This run uses the IHP SG13G2 PDK with a modified .lib file. The gates' delay, capacitance and power values were changed, so the results differ from those of the original IHP SG13G2. The other PDK files (.lef, .gds, wire RC) are unchanged.

$ cat config.mk
export PLATFORM = ihp-sg13g2
export DESIGN_NAME = truth_table_checker_settle_timer
export DESIGN_NICKNAME = d
export VERILOG_FILES = /design/src/rtl/truth_table_checker_settle_timer.sv
export SDC_FILE = /design/constraint.sdc
export NUM_CORES = 1
export LEC_CHECK = 0
export ABC_CLOCK_PERIOD_IN_PS = 2500
export BUFFER_PORTS_ARGS = -buffer_cell sg13g2_buf_2
export CAP_MARGIN = 15
export CORE_AREA = 22 22 85 88
export CTS_BUF_LIST = sg13g2_buf_8
export DETAILED_ROUTE_END_ITERATION = 10
export DIE_AREA = 0 0 107 110
export LIB_FILES = /design/modified/sg13g2_stdcell_typ_1p20V_25C.lib
export PLACE_DENSITY = 0.3
export REMOVE_ABC_BUFFERS = 1
export SETUP_SLACK_MARGIN = 0.4
export SLEW_MARGIN = 25
export SYNTH_ARGS = -nofsm -noshare
export SYNTH_HDL_FRONTEND = slang
export SYNTH_SLANG_ARGS = --single-unit
$ cat constraint.sdc
create_clock -name clk -period 2.5 [get_ports clk]
set_clock_uncertainty 0.15 [all_clocks]
set_input_delay 0.5 -clock clk [delete_from_list [all_inputs] [get_ports clk]]
set_output_delay 0.5 -clock clk [all_outputs]
set_load 0.01 [all_outputs]
$ cat src/rtl/truth_table_checker_settle_timer.sv
// Loadable down-counter that paces the gap between driving a vector and sampling it.
module truth_table_checker_settle_timer #(
    parameter int W = 4
) (
    input  logic         clk,
    input  logic         rst,
    input  logic         load,
    input  logic [W-1:0] load_val,
    input  logic         en,
    output logic         zero
);

    logic [W-1:0] count;

    always_ff @(posedge clk or posedge rst) begin
        if (rst) begin
            count <= '0;
        end else if (load) begin
            count <= load_val;
        end else if (en && (count != '0)) begin
            count <= count - 1'b1;
        end
    end

    assign zero = (count == '0);

endmodule

$ cat ihp-sg13g2_excerpts/config.mk
# Excerpt of ihp-sg13g2/config.mk
# A value set with ?= is a default, which the design's own settings replace.
export DONT_USE_CELLS += \
sg13g2_lgcp_1 \
sg13g2_sighold \
sg13g2_slgcp_1 \
sg13g2_dfrbp_2
export IO_PLACER_V ?= Metal2
export IO_PLACER_H ?= Metal3
export MIN_ROUTING_LAYER    ?= Metal2
export MAX_ROUTING_LAYER    ?= Metal5
$ cat ihp-sg13g2_excerpts/tech.lef
# Excerpt of ihp-sg13g2/lef/sg13g2_tech.lef
LAYER Metal1
  TYPE ROUTING ;
  DIRECTION HORIZONTAL ;
  PITCH 0.42 ;
  WIDTH 0.16 ;
END Metal1
LAYER Metal2
  TYPE ROUTING ;
  DIRECTION VERTICAL ;
  PITCH 0.48 ;
  WIDTH 0.20 ;
END Metal2
LAYER Metal3
  TYPE ROUTING ;
  DIRECTION HORIZONTAL ;
  PITCH 0.42 ;
  WIDTH 0.20 ;
END Metal3
LAYER Metal4
  TYPE ROUTING ;
  DIRECTION VERTICAL ;
  PITCH 0.48 ;
  WIDTH 0.20 ;
END Metal4
LAYER Metal5
  TYPE ROUTING ;
  DIRECTION HORIZONTAL ;
  PITCH 0.42 ;
  WIDTH 0.20 ;
END Metal5
# Excerpt of ihp-sg13g2/lef/sg13g2_stdcell.lef
SITE CoreSite
  CLASS CORE ;
  SIZE 0.48 BY 3.78 ;
END CoreSite
$ cat ihp-sg13g2_excerpts/setRC.tcl
# Excerpt of ihp-sg13g2/setRC.tcl
# kohm/um and pF/um, for estimates until the routed wires are extracted.
set_layer_rc -layer Metal2 -resistance 2.53519E-03 -capacitance 1.69121E-04
set_layer_rc -layer Metal3 -resistance 1.54329E-03 -capacitance 1.82832E-04
set_layer_rc -layer Metal4 -resistance 6.31424E-04 -capacitance 1.66454E-04
set_layer_rc -layer Metal5 -resistance 6.84051E-04 -capacitance 8.57431E-05
set_wire_rc -signal -resistance 2.07259E-03 -capacitance 1.73072E-04
set_wire_rc -clock -resistance 2.48603E-03 -capacitance 1.44812E-04
$ cat ihp-sg13g2_excerpts/modified/cells.lib
/* Modified .lib (not the original IHP SG13G2 values) */
/* Excerpt of the modified library that the flow read. Cells: for some kinds of gate, the type with
   the most total area after synthesis of the first run. Some cells of the worst setup path after
   layout of the first run are included. Delay tables are given for some arcs of that path, cut to
   the rows and columns near its slews and loads. Further tables are examples, with their first few
   index points only. Everything else is left out. */
/* /design/modified/sg13g2_stdcell_typ_1p20V_25C.lib (modified) */
library (sg13g2_stdcell_typ_1p20V_25C) {
  delay_model : table_lookup;
  capacitive_load_unit (1,pf);
  leakage_power_unit : "1pW";
  time_unit : "1ns";
  voltage_unit : "1V";
  nom_voltage : 1.2;
  power_lut_template (POWER_7x7ds1) {
    variable_1 : input_transition_time;
    variable_2 : total_output_net_capacitance;
  }
  lu_table_template (TIMING_DELAY_7x7ds1) {
    variable_1 : input_net_transition;
    variable_2 : total_output_net_capacitance;
  }
  power_lut_template (passive_POWER_7x1ds1) {
    variable_1 : input_transition_time;
  }
  cell (sg13g2_a21oi_1) {
    area : 9.072;
    cell_leakage_power : 152.254;
    pin (Y) {
      direction : "output";
      function : "!((A1*A2)+B1)";
      timing () {
        related_pin : "A1";
        timing_sense : negative_unate;
        timing_type : combinational;
        cell_rise (TIMING_DELAY_7x7ds1) {
          index_1 ("0.0186, 0.0966");
          index_2 ("0.001, 0.0234, 0.039");
          values ( \
            "0.0525394, 0.200147, 0.300984", \
            "0.0813655, 0.236501, 0.337813" \
          );
        }
      }
    }
    pin (A1) {
      direction : "input";
      capacitance : 0.0022303;
    }
    pin (A2) {
      direction : "input";
      capacitance : 0.00225662;
    }
    pin (B1) {
      direction : "input";
      capacitance : 0.00212993;
    }
  }
  cell (sg13g2_buf_2) {
    area : 9.072;
    pin (X) {
      direction : "output";
      function : "A";
      timing () {
        related_pin : "A";
        timing_sense : positive_unate;
        timing_type : combinational;
        cell_rise (TIMING_DELAY_7x7ds1) {
          index_1 ("0.0186, 0.0966, 0.174");
          index_2 ("0.001, 0.0468");
          values ( \
            "0.0897093, 0.201923", \
            "0.149613, 0.263557", \
            "0.188373, 0.304686" \
          );
        }
      }
    }
    pin (A) {
      direction : "input";
      capacitance : 0.00267165;
    }
  }
  cell (sg13g2_dfrbpq_1) {
    area : 48.9888;
    cell_leakage_power : 449.254;
    pin (Q) {
      direction : "output";
      function : "IQ";
      timing () {
        related_pin : "CLK";
        timing_sense : non_unate;
        timing_type : rising_edge;
        cell_fall (TIMING_DELAY_7x7ds1) {
          index_1 ("0.0186, 0.0966");
          index_2 ("0.001, 0.0234, 0.039");
          values ( \
            "0.180513, 0.244668, 0.285165", \
            "0.224516, 0.288818, 0.329476" \
          );
        }
      }
    }
    pin (CLK) {
      direction : "input";
      capacitance : 0.00299125;
      internal_power () {
        rise_power (passive_POWER_7x1ds1) {
          index_1 ("0.0186, 0.0966");
          values ( \
            "0.00563387, 0.00543685" \
          );
        }
      }
    }
    pin (D) {
      direction : "input";
      capacitance : 0.00153319;
    }
    pin (RESET_B) {
      direction : "input";
      capacitance : 0.00549359;
    }
    ff (IQ,IQN) {
      clear : "RESET_B'";
      clocked_on : "CLK";
      next_state : "D";
    }
  }
  cell (sg13g2_inv_1) {
    area : 5.4432;
    cell_leakage_power : 49.7725;
    pin (Y) {
      direction : "output";
      function : "!(A)";
      timing () {
        related_pin : "A";
        timing_sense : negative_unate;
        timing_type : combinational;
        cell_rise (TIMING_DELAY_7x7ds1) {
          index_1 ("0.0186, 0.0966");
          index_2 ("0.001, 0.0234");
          values ( \
            "0.0240607, 0.0993294", \
            "0.0466051, 0.149033" \
          );
        }
      }
    }
    pin (A) {
      direction : "input";
      capacitance : 0.00212191;
    }
  }
  cell (sg13g2_nand2_1) {
    area : 7.2576;
    cell_leakage_power : 104.807;
    pin (Y) {
      direction : "output";
      function : "!(A*B)";
      timing () {
        related_pin : "A";
        timing_sense : negative_unate;
        timing_type : combinational;
        cell_rise (TIMING_DELAY_7x7ds1) {
          index_1 ("0.0186, 0.0966");
          index_2 ("0.001, 0.0234");
          values ( \
            "0.0256713, 0.0981521", \
            "0.0493873, 0.14635" \
          );
        }
      }
    }
    pin (A) {
      direction : "input";
      capacitance : 0.0031168;
    }
    pin (B) {
      direction : "input";
      capacitance : 0.00321637;
    }
  }
  cell (sg13g2_nor2b_1) {
    area : 9.072;
    cell_leakage_power : 165.428;
    pin (Y) {
      direction : "output";
      function : "!(A+!B_N)";
      timing () {
        related_pin : "A";
        timing_sense : negative_unate;
        timing_type : combinational;
        cell_rise (TIMING_DELAY_7x7ds1) {
          index_1 ("0.0186, 0.0966");
          index_2 ("0.001, 0.0234");
          values ( \
            "0.0554555, 0.263898", \
            "0.0914589, 0.319275" \
          );
        }
      }
    }
    pin (A) {
      direction : "input";
      capacitance : 0.00318659;
    }
    pin (B_N) {
      direction : "input";
      capacitance : 0.00246986;
    }
  }
  cell (sg13g2_o21ai_1) {
    area : 9.072;
    cell_leakage_power : 162.099;
    pin (Y) {
      direction : "output";
      function : "!((A1+A2)*B1)";
      timing () {
        related_pin : "A1";
        timing_sense : negative_unate;
        timing_type : combinational;
        cell_rise (TIMING_DELAY_7x7ds1) {
          index_1 ("0.0186, 0.0966");
          index_2 ("0.001, 0.0234");
          values ( \
            "0.0681783, 0.2281", \
            "0.0972553, 0.261153" \
          );
        }
      }
      internal_power () {
        related_pin : "B1";
        rise_power (POWER_7x7ds1) {
          index_1 ("0.0186, 0.0966, 0.174");
          index_2 ("0.001, 0.0234, 0.039");
          values ( \
            "0.00110473, 0.00143974, 0.00143476", \
            "0.00100468, 0.00128577, 0.00131119", \
            "0.00110141, 0.00119141, 0.00128036" \
          );
        }
      }
    }
    pin (A1) {
      direction : "input";
      capacitance : 0.00323669;
    }
    pin (A2) {
      direction : "input";
      capacitance : 0.00320698;
    }
    pin (B1) {
      direction : "input";
      capacitance : 0.00308124;
    }
  }
  cell (sg13g2_or4_1) {
    area : 14.5152;
    cell_leakage_power : 162.583;
    pin (X) {
      direction : "output";
      function : "(A+B+C+D)";
      timing () {
        related_pin : "A";
        timing_sense : positive_unate;
        timing_type : combinational;
        cell_fall (TIMING_DELAY_7x7ds1) {
          index_1 ("0.0186, 0.0966");
          index_2 ("0.001, 0.0234");
          values ( \
            "0.193778, 0.284224", \
            "0.22101, 0.311434" \
          );
        }
      }
      internal_power () {
        related_pin : "D";
        rise_power (POWER_7x7ds1) {
          index_1 ("0.0186, 0.0966");
          index_2 ("0.001, 0.0234");
          values ( \
            "0.00432084, 0.00465989", \
            "0.0041564, 0.00441652" \
          );
        }
      }
    }
    pin (A) {
      direction : "input";
      capacitance : 0.00214792;
    }
    pin (B) {
      direction : "input";
      capacitance : 0.00207263;
    }
    pin (C) {
      direction : "input";
      capacitance : 0.00204544;
    }
    pin (D) {
      direction : "input";
      capacitance : 0.0019773;
    }
  }
}
The following results are with the modified .lib, not the original.
[The excerpt's cells in the synthesized netlist of the first run]
Cells by type
  dfrbpq_1: number 4, area of all instances 196.0 µm²
  or4_1: number 2, area of all instances 29.0 µm²
  o21ai_1: number 3, area of all instances 27.2 µm²
  nand2_1: number 3, area of all instances 21.8 µm²
  a21oi_1: number 2, area of all instances 18.1 µm²
  nor2b_1: number 2, area of all instances 18.1 µm²
  inv_1: number 3, area of all instances 16.3 µm²
  types not in the excerpt (7): number 8, area of all instances 87.1 µm²
  all cells: number 27, area of all instances 413.6 µm²

[Worst setup path after layout of the first run, arc by arc]
With extracted wires. A load is pins plus wire; the timer also models wire resistance, so a delay can differ from the table's value at that load.
Launch
  path kind: register to output
  launch clock arrival: 0.1992 ns
Arc by arc
  dfrbpq_1: timing arc CLK->Q, edges rise->fall, wire delay to the input 0.0000 ns, input transition 0.0307 ns, load 0.0237 pF, cell delay 0.2520 ns
  or4_1: timing arc A->X, edges fall->fall, wire delay to the input 0.0005 ns, input transition 0.0921 ns, load 0.0111 pF, cell delay 0.2600 ns
  inv_1: timing arc A->Y, edges fall->rise, wire delay to the input 0.0001 ns, input transition 0.0691 ns, load 0.0030 pF, cell delay 0.0471 ns
  buf_2: timing arc A->X, edges rise->rise, wire delay to the input 0.0000 ns, input transition 0.0356 ns, load 0.0121 pF, cell delay 0.1300 ns
At the end point
  arrival time: 0.8892 ns
  required time: 1.8500 ns
  slack: 0.9608 ns

The following results are with the modified .lib, not the original.
==> impl_metrics.py, run 1 <==
metrics = {
    "outcome": {
        "outcome": "finished clean",
    },
    "timing": {
        "clock.fmax_mhz": 649.7,
        "setup_viol": 0,
        "tns_ns": 0,
        "maxSlewHeadroom_pct": 92.86,
        "min_period_over_period_pct": 61.57,
        "tightest_slew_ns": 0.1790,
        "slew_viol_final": 0,
        "hold_violations": 0,
        "rsz0062_at_grt": "no",
        "finalCriticalPeriod_ns": 1.539,
        "fanout_violations": 0,
    },
    "flow_run": {
        "cap_violations": 0,
    },
    "hold_path": {
        "hp-class": "register to register",
    },
    "floorplan": {
        "dieWidth_um": 107,
        "tap_cells": 0,
        "num_rows": 17,
        "die_area_sq_mm": 0.01177,
        "core_sq_mm": 0.004041,
        "ioPinCount": 9,
        "start_util_pct": 10.24,
        "die_y_um": 110,
    },
    "yosys": {
        "synthXorXnorAreaFrac_pct": 0,
        "yosys.area_share.simple_pct": 35.09,
        "synth-compound-area-share_pct": 13.59,
        "synthMuxAreaShare_pct": 0,
        "yosys_register_bits": 4,
        "synth_cells": 27,
        "syn_area_sq_um": 413.7,
        "synth_comb_area_leader": "simple AND/OR/NAND/NOR gates",
        "yosysUniqueCellTypes": 14,
        "syn_area_per_cell_sq_um": 15.32,
        "synth.yosys.seq_area_share_pct": 47.37,
        "ys_warn_count": 1,
    },
    "critical_path": {
        "path_delay_family": "simple AND/OR/NAND/NOR gates",
        "cp.arrival_ns": 0.89,
        "cp_max_fo": 6,
        "cp.buffers_inverters": 2,
        "slowest_stage": "or4_1",
        "slowest_delay_ns": 0.26,
        "critPathLaunchType": "register",
        "critPathKind": "register to output port",
        "crit_chain": "or4_1 -> inv_1 -> buf_2",
        "cp.required_ns": 1.85,
        "critPathCaptureType": "output port",
    },
    "power_and_ir_drop": {
        "peakVddDrop_mv": 0.2476,
        "clkPwrFrac_pct": 54.3,
        "comb_power_share_pct": 10.8,
        "pwr_density_cell_mw_per_mm2": 263.1,
        "leakagePower_nw": 335.3,
        "p_int_uw": 112.6,
        "p_switching_uw": 35.56,
        "p_seq_share_pct": 35.0,
        "p_sw_share_pct": 23.96,
    },
    "detailed_routing": {
        "drt-total-wl_um": 891,
        "avgViaCountPerCell": 4.897,
        "drtAntennaViolNets": 0,
        "detail_route.drc_violations": 0,
        "via_count": 191,
        "wire_per_inst_um": 22.85,
        "first_pass_iters": 2,
        "drtIter0Drc": 8,
    },
    "finish": {
        "largestRegisters": "count x4",
        "diodes": 0,
        "largest_register_ffs": 4,
        "drive_gt1_share_pct": 33.33,
        "area_delta_synth_final_pct": 36.40,
        "final_nets": 49,
        "n_fill_cell": 309,
        "regMostFlops": "count",
        "mostFrequentLayoutCells": "8 x buf_2, 4 x dfrbpq_1",
        "utilization_pct": 13.97,
        "mostFrequentLayoutCell": "buf_2",
    },
    "placed_design": {
        "gp_congestion": 0.4638,
        "port-buffer-count": 8,
        "post-dp-hpwl_um": 769.1,
    },
    "global_routing": {
        "grt_max_degree": 8,
        "metal4_usage_pct": 0,
        "grt_util_all_layers_pct": 1.267,
        "busiest_layer": "Metal2",
        "first_global_vias": 216,
        "grt_overflow_total": 0,
        "metal3_usage_pct": 1.847,
        "antenna_found_initial": 0,
        "grt_use_metal2_pct": 3.391,
        "grt_pass1_wl_um": 1375,
    },
    "clock_network": {
        "numCtsBuffers": 3,
        "postCtsHoldBufs": 0,
        "ctsResizeCount": 0,
        "cts_num_sinks": 4,
        "post-cts-setup-buffer-count": 0,
        "insertion_delay_ns": 0.20,
        "cts_max_level": 1,
        "clk_path_buf_depth": 2,
        "clk_pin_slew_ns": 0.03,
        "tritoncts": "built",
        "cts_root_buf": "buf_8",
    },
}
==> power by group through the flow <==
stage,registers [mW],logic [mW],clock network [mW]
6_report,0.0519,0.0160,0.0806
5_1_grt,0.0532,0.0185,0.0835
3_3_place_gp,0.0530,0.0164,0
2_1_floorplan,0.0509,0.0100,0
4_1_cts,0.0522,0.0163,0.0816
3_5_place_dp,0.0526,0.0163,0
==> path summary, 6_finish.rpt <==
check	from	cells after the start	slack, ns	endpoint
min in group asynchronous	rst	2	0.51	count[1]
setup reg to reg	count[1]	3	1.54	count[0]
hold reg to reg	count[3]	2	0.22	count[3]
setup / recovery	count[1]	3	0.96	zero
hold / removal	count[3]	2	0.22	count[3]
max in group asynchronous	rst	2	1.66	count[3]
==> cells in the mapped netlist (all sizes together) <==
cell	count	area, sq um
nand2	3	21.77
a22oi	1	10.85
dfrbpq	4	196.0
nand3	1	9.072
nor3	1	9.072
o21ai	3	27.22
or4	2	29.03
inv	3	16.33
nor2b	3	30.84
nand2b	3	32.66
a21oi	2	18.14
nand3b	1	12.70
==> final cells by class <==
class / count / area (sq um) / area share (%)
multi-input cells: 20 / 201.4 / 35.69
clock buffers: 3 / 70.76 / 12.54
flip-flops and latches: 4 / 196.0 / 34.73
repair buffers: 9 / 79.83 / 14.15
inverters: 3 / 16.33 / 2.894
==> routing by layer <==
metal | wire length [um] | up-vias
Metal1 | - | 120
Metal3 | 307 | 0
Metal5 | 0 | -
Metal2 | 583 | 71
Metal4 | 0 | 0
==> stage by stage <==
step	cell area, sq um	power (mW)	hold WS [ns]	setup WS, ns	instances
final	564.3	0.1485	0.2161	0.9608	39
after global routing	564.3	0.1552	0.2621	0.8992	39
after CTS	564.3	0.1502	0.2235	0.9327	39
after detailed placement	493.5	0.06891	0.2130	1.109	36
after global placement	493.5	0.06941	0.2276	1.122	36
after floorplan	413.7	0.06089	0.1795	1.331	27
==> cell families (layout without fill, tap and decap cells) <==
| kind of cell | count (synthesis) | count (layout) |
|---|---|---|
| flops | 4 | 4 |
| compound gates | 6 | 6 |
| simple gates | 14 | 14 |
| buf+inv | 3 | 15 |
==> worst min-delay path, stage by stage (launching register included) <==
cell,delay [ns]
dfrbpq_1,0.22
nand2b_1,0.05
o21ai_1,0.05
(Power assumes the default switching activity.)
==> run 2: changes to the inputs <==
- ABC_CLOCK_PERIOD_IN_PS: 2500 -> 1400
- clock period: 2.5 -> 1.4 ns (I/O delays scaled with it)
The following results are with the modified .lib, not the original.
==> run 2 against run 1 <==
Sequential share of layout area decreased by 3.0 points. Critical path depth unchanged. Cell count increased by 13%. Via count rose by 22%. Utilization is 1.9 points higher. Clock power up 80%. Largest power group unchanged. Final area rose by 14%. Die area unchanged. Worst setup slack worse by 0.81 ns. Total power up 89%. Critical path type unchanged. Sequential cell count did not move.
==> impl_metrics.py, run 2 (same netlist as run 1, synthesis figures left out) <==
metrics = {
    "outcome": {
        "outcome": "finished clean",
    },
    "clock_network": {
        "insertion_delay_ns": 0.20,
        "cts_num_sinks": 4,
        "clk_pin_slew_ns": 0.03,
        "tritoncts": "built",
        "numCtsBuffers": 3,
        "cts_max_level": 1,
        "cts_root_buf": "buf_8",
        "clk_path_buf_depth": 2,
    },
    "power_and_ir_drop": {
        "p_total_uw": 280.2,
        "p_switching_uw": 71.42,
        "p_int_uw": 208.5,
        "comb_power_share_pct": 15.4,
        "p_seq_share_pct": 32.7,
        "pwr_density_cell_mw_per_mm2": 437.5,
        "clkPwrFrac_pct": 51.9,
        "leakagePower_nw": 322.8,
        "p_sw_share_pct": 25.48,
        "peakVddDrop_mv": 0.7922,
    },
    "floorplan": {
        "core_sq_mm": 0.004041,
        "die_y_um": 110,
        "die_area_sq_mm": 0.01177,
        "tap_cells": 0,
        "start_util_pct": 10.24,
        "ioPinCount": 9,
        "num_rows": 17,
        "dieWidth_um": 107,
    },
    "detailed_routing": {
        "drtAntennaViolNets": 0,
        "wl_metal4_um": 10,
        "drtIter0Drc": 9,
        "metal2_length_um": 668,
        "avgViaCountPerCell": 5.295,
        "first_pass_iters": 4,
        "drt-total-wl_um": 1073,
        "detail_route.drc_violations": 0,
        "wire_per_inst_um": 24.39,
        "via_count": 233,
        "dr_wl_metal3_um": 394,
    },
    "placed_design": {
        "post-dp-hpwl_um": 792.8,
        "port-buffer-count": 8,
        "gp_congestion": 0.4659,
    },
    "global_routing": {
        "grt_overflow_total": 0,
        "antenna_found_initial": 0,
        "first_global_vias": 250,
        "grt_pass1_wl_um": 1627,
        "grt_util_all_layers_pct": 1.447,
        "grt_max_degree": 7,
    },
    "finish": {
        "drive_gt1_share_pct": 50.00,
        "diodes": 0,
        "largestRegisters": "count x4",
        "final_nets": 54,
        "area_delta_synth_final_pct": 54.82,
        "utilization_pct": 15.85,
        "n_fill_cell": 321,
        "mostFrequentLayoutCell": "buf_2",
        "mostFrequentLayoutCells": "9 x buf_2, 4 x buf_8, 4 x dfrbpq_2, 4 x buf_1",
        "regMostFlops": "count",
        "largest_register_ffs": 4,
    },
    "timing": {
        "finalCriticalPeriod_ns": 1.248,
        "clock.fmax_mhz": 801.5,
        "hold_violations": 0,
        "maxSlewHeadroom_pct": 93.70,
        "slew_viol_final": 0,
        "rsz0062_at_grt": "yes",
        "fanout_violations": 0,
        "min_period_over_period_pct": 89.12,
        "tns_ns": 0,
        "setup_viol": 0,
        "tightest_slew_ns": 0.1579,
    },
    "hold_path": {
        "whs_path_depth": 3,
        "hp-class": "input pin to register",
    },
    "critical_path": {
        "cp.arrival_ns": 0.82,
        "critPathCaptureType": "output port",
        "cp.required_ns": 0.97,
        "ff2ff_path_depth": 5,
        "cp_max_fo": 2,
        "critPathLaunchType": "register",
        "critPathKind": "register to output port",
    },
    "flow_run": {
        "cap_violations": 0,
    },
}
run 2: metal layers:
| layer | part of all wire (%) | vias up | GRT usage [%] |
|---|---|---|---|
| Metal1 | - | 131 | - |
| Metal2 | 62 | 98 | 3.922 |
| Metal3 | 37 | 4 | 2.070 |
| Metal4 | 0.93 | 0 | 0 |
| Metal5 | 0 | - | 0 |
run 2: area by class of cell:
type / count / area [sq um] / share of cell area, %
Inverter: 3 / 18.14 / 2.833
Multi-Input combinational cell: 20 / 214.1 / 33.43
Sequential cell: 4 / 203.2 / 31.73
Clock buffer: 3 / 70.76 / 11.05
Timing Repair Buffer: 14 / 134.3 / 20.96
run 2: per-stage QoR:
step | cell area (sq um) | cells | setup slack [ns] | hold slack [ns]
after floorplan | 413.7 | 27 | 0.4514 | 0.1795
after global placement | 493.5 | 36 | 0.3004 | 0.2290
after detailed placement | 493.5 | 36 | 0.2833 | 0.2122
after CTS | 616.9 | 43 | 0.1563 | 0.1493
after global routing | 640.5 | 44 | 0.1116 | 0.1645
final | 640.5 | 44 | 0.1523 | 0.1485
run 2: power by group through the flow:
stage / registers (mW) / logic, mW / clock network (mW)
CTS: 0.0919 / 0.0389 / 0.149
detailed placement: 0.0935 / 0.0296 / 0
global route: 0.0929 / 0.0483 / 0.153
floorplan: 0.0908 / 0.0179 / 0
finish: 0.0917 / 0.0431 / 0.145
global placement: 0.0944 / 0.0299 / 0
run 2: repair_timing:
action	in CTS	in global routing
pin swaps	1	1
setup endpoints to repair	1	5
hold buffers	0	0
setup buffers	4	1
gates resized for setup	6	4
run 2: path summary, 6_finish.rpt:
kind	startpoint	endpoint	slack, ns
worst min register to register	count[0]	count[1]	0.32
worst max register to register	count[2]	count[0]	0.25
max in group asynchronous	rst	count[1]	0.76
min in group asynchronous	rst	count[3]	0.32
worst min-delay path	load_val[3]	count[3]	0.15
worst max-delay path	count[2]	zero	0.15
run 2: worst max-delay path, stage by stage (launching register included):
cell	delay [ns]
dfrbpq_2	0.21
or4_1	0.24
inv_2	0.05
buf_8	0.11
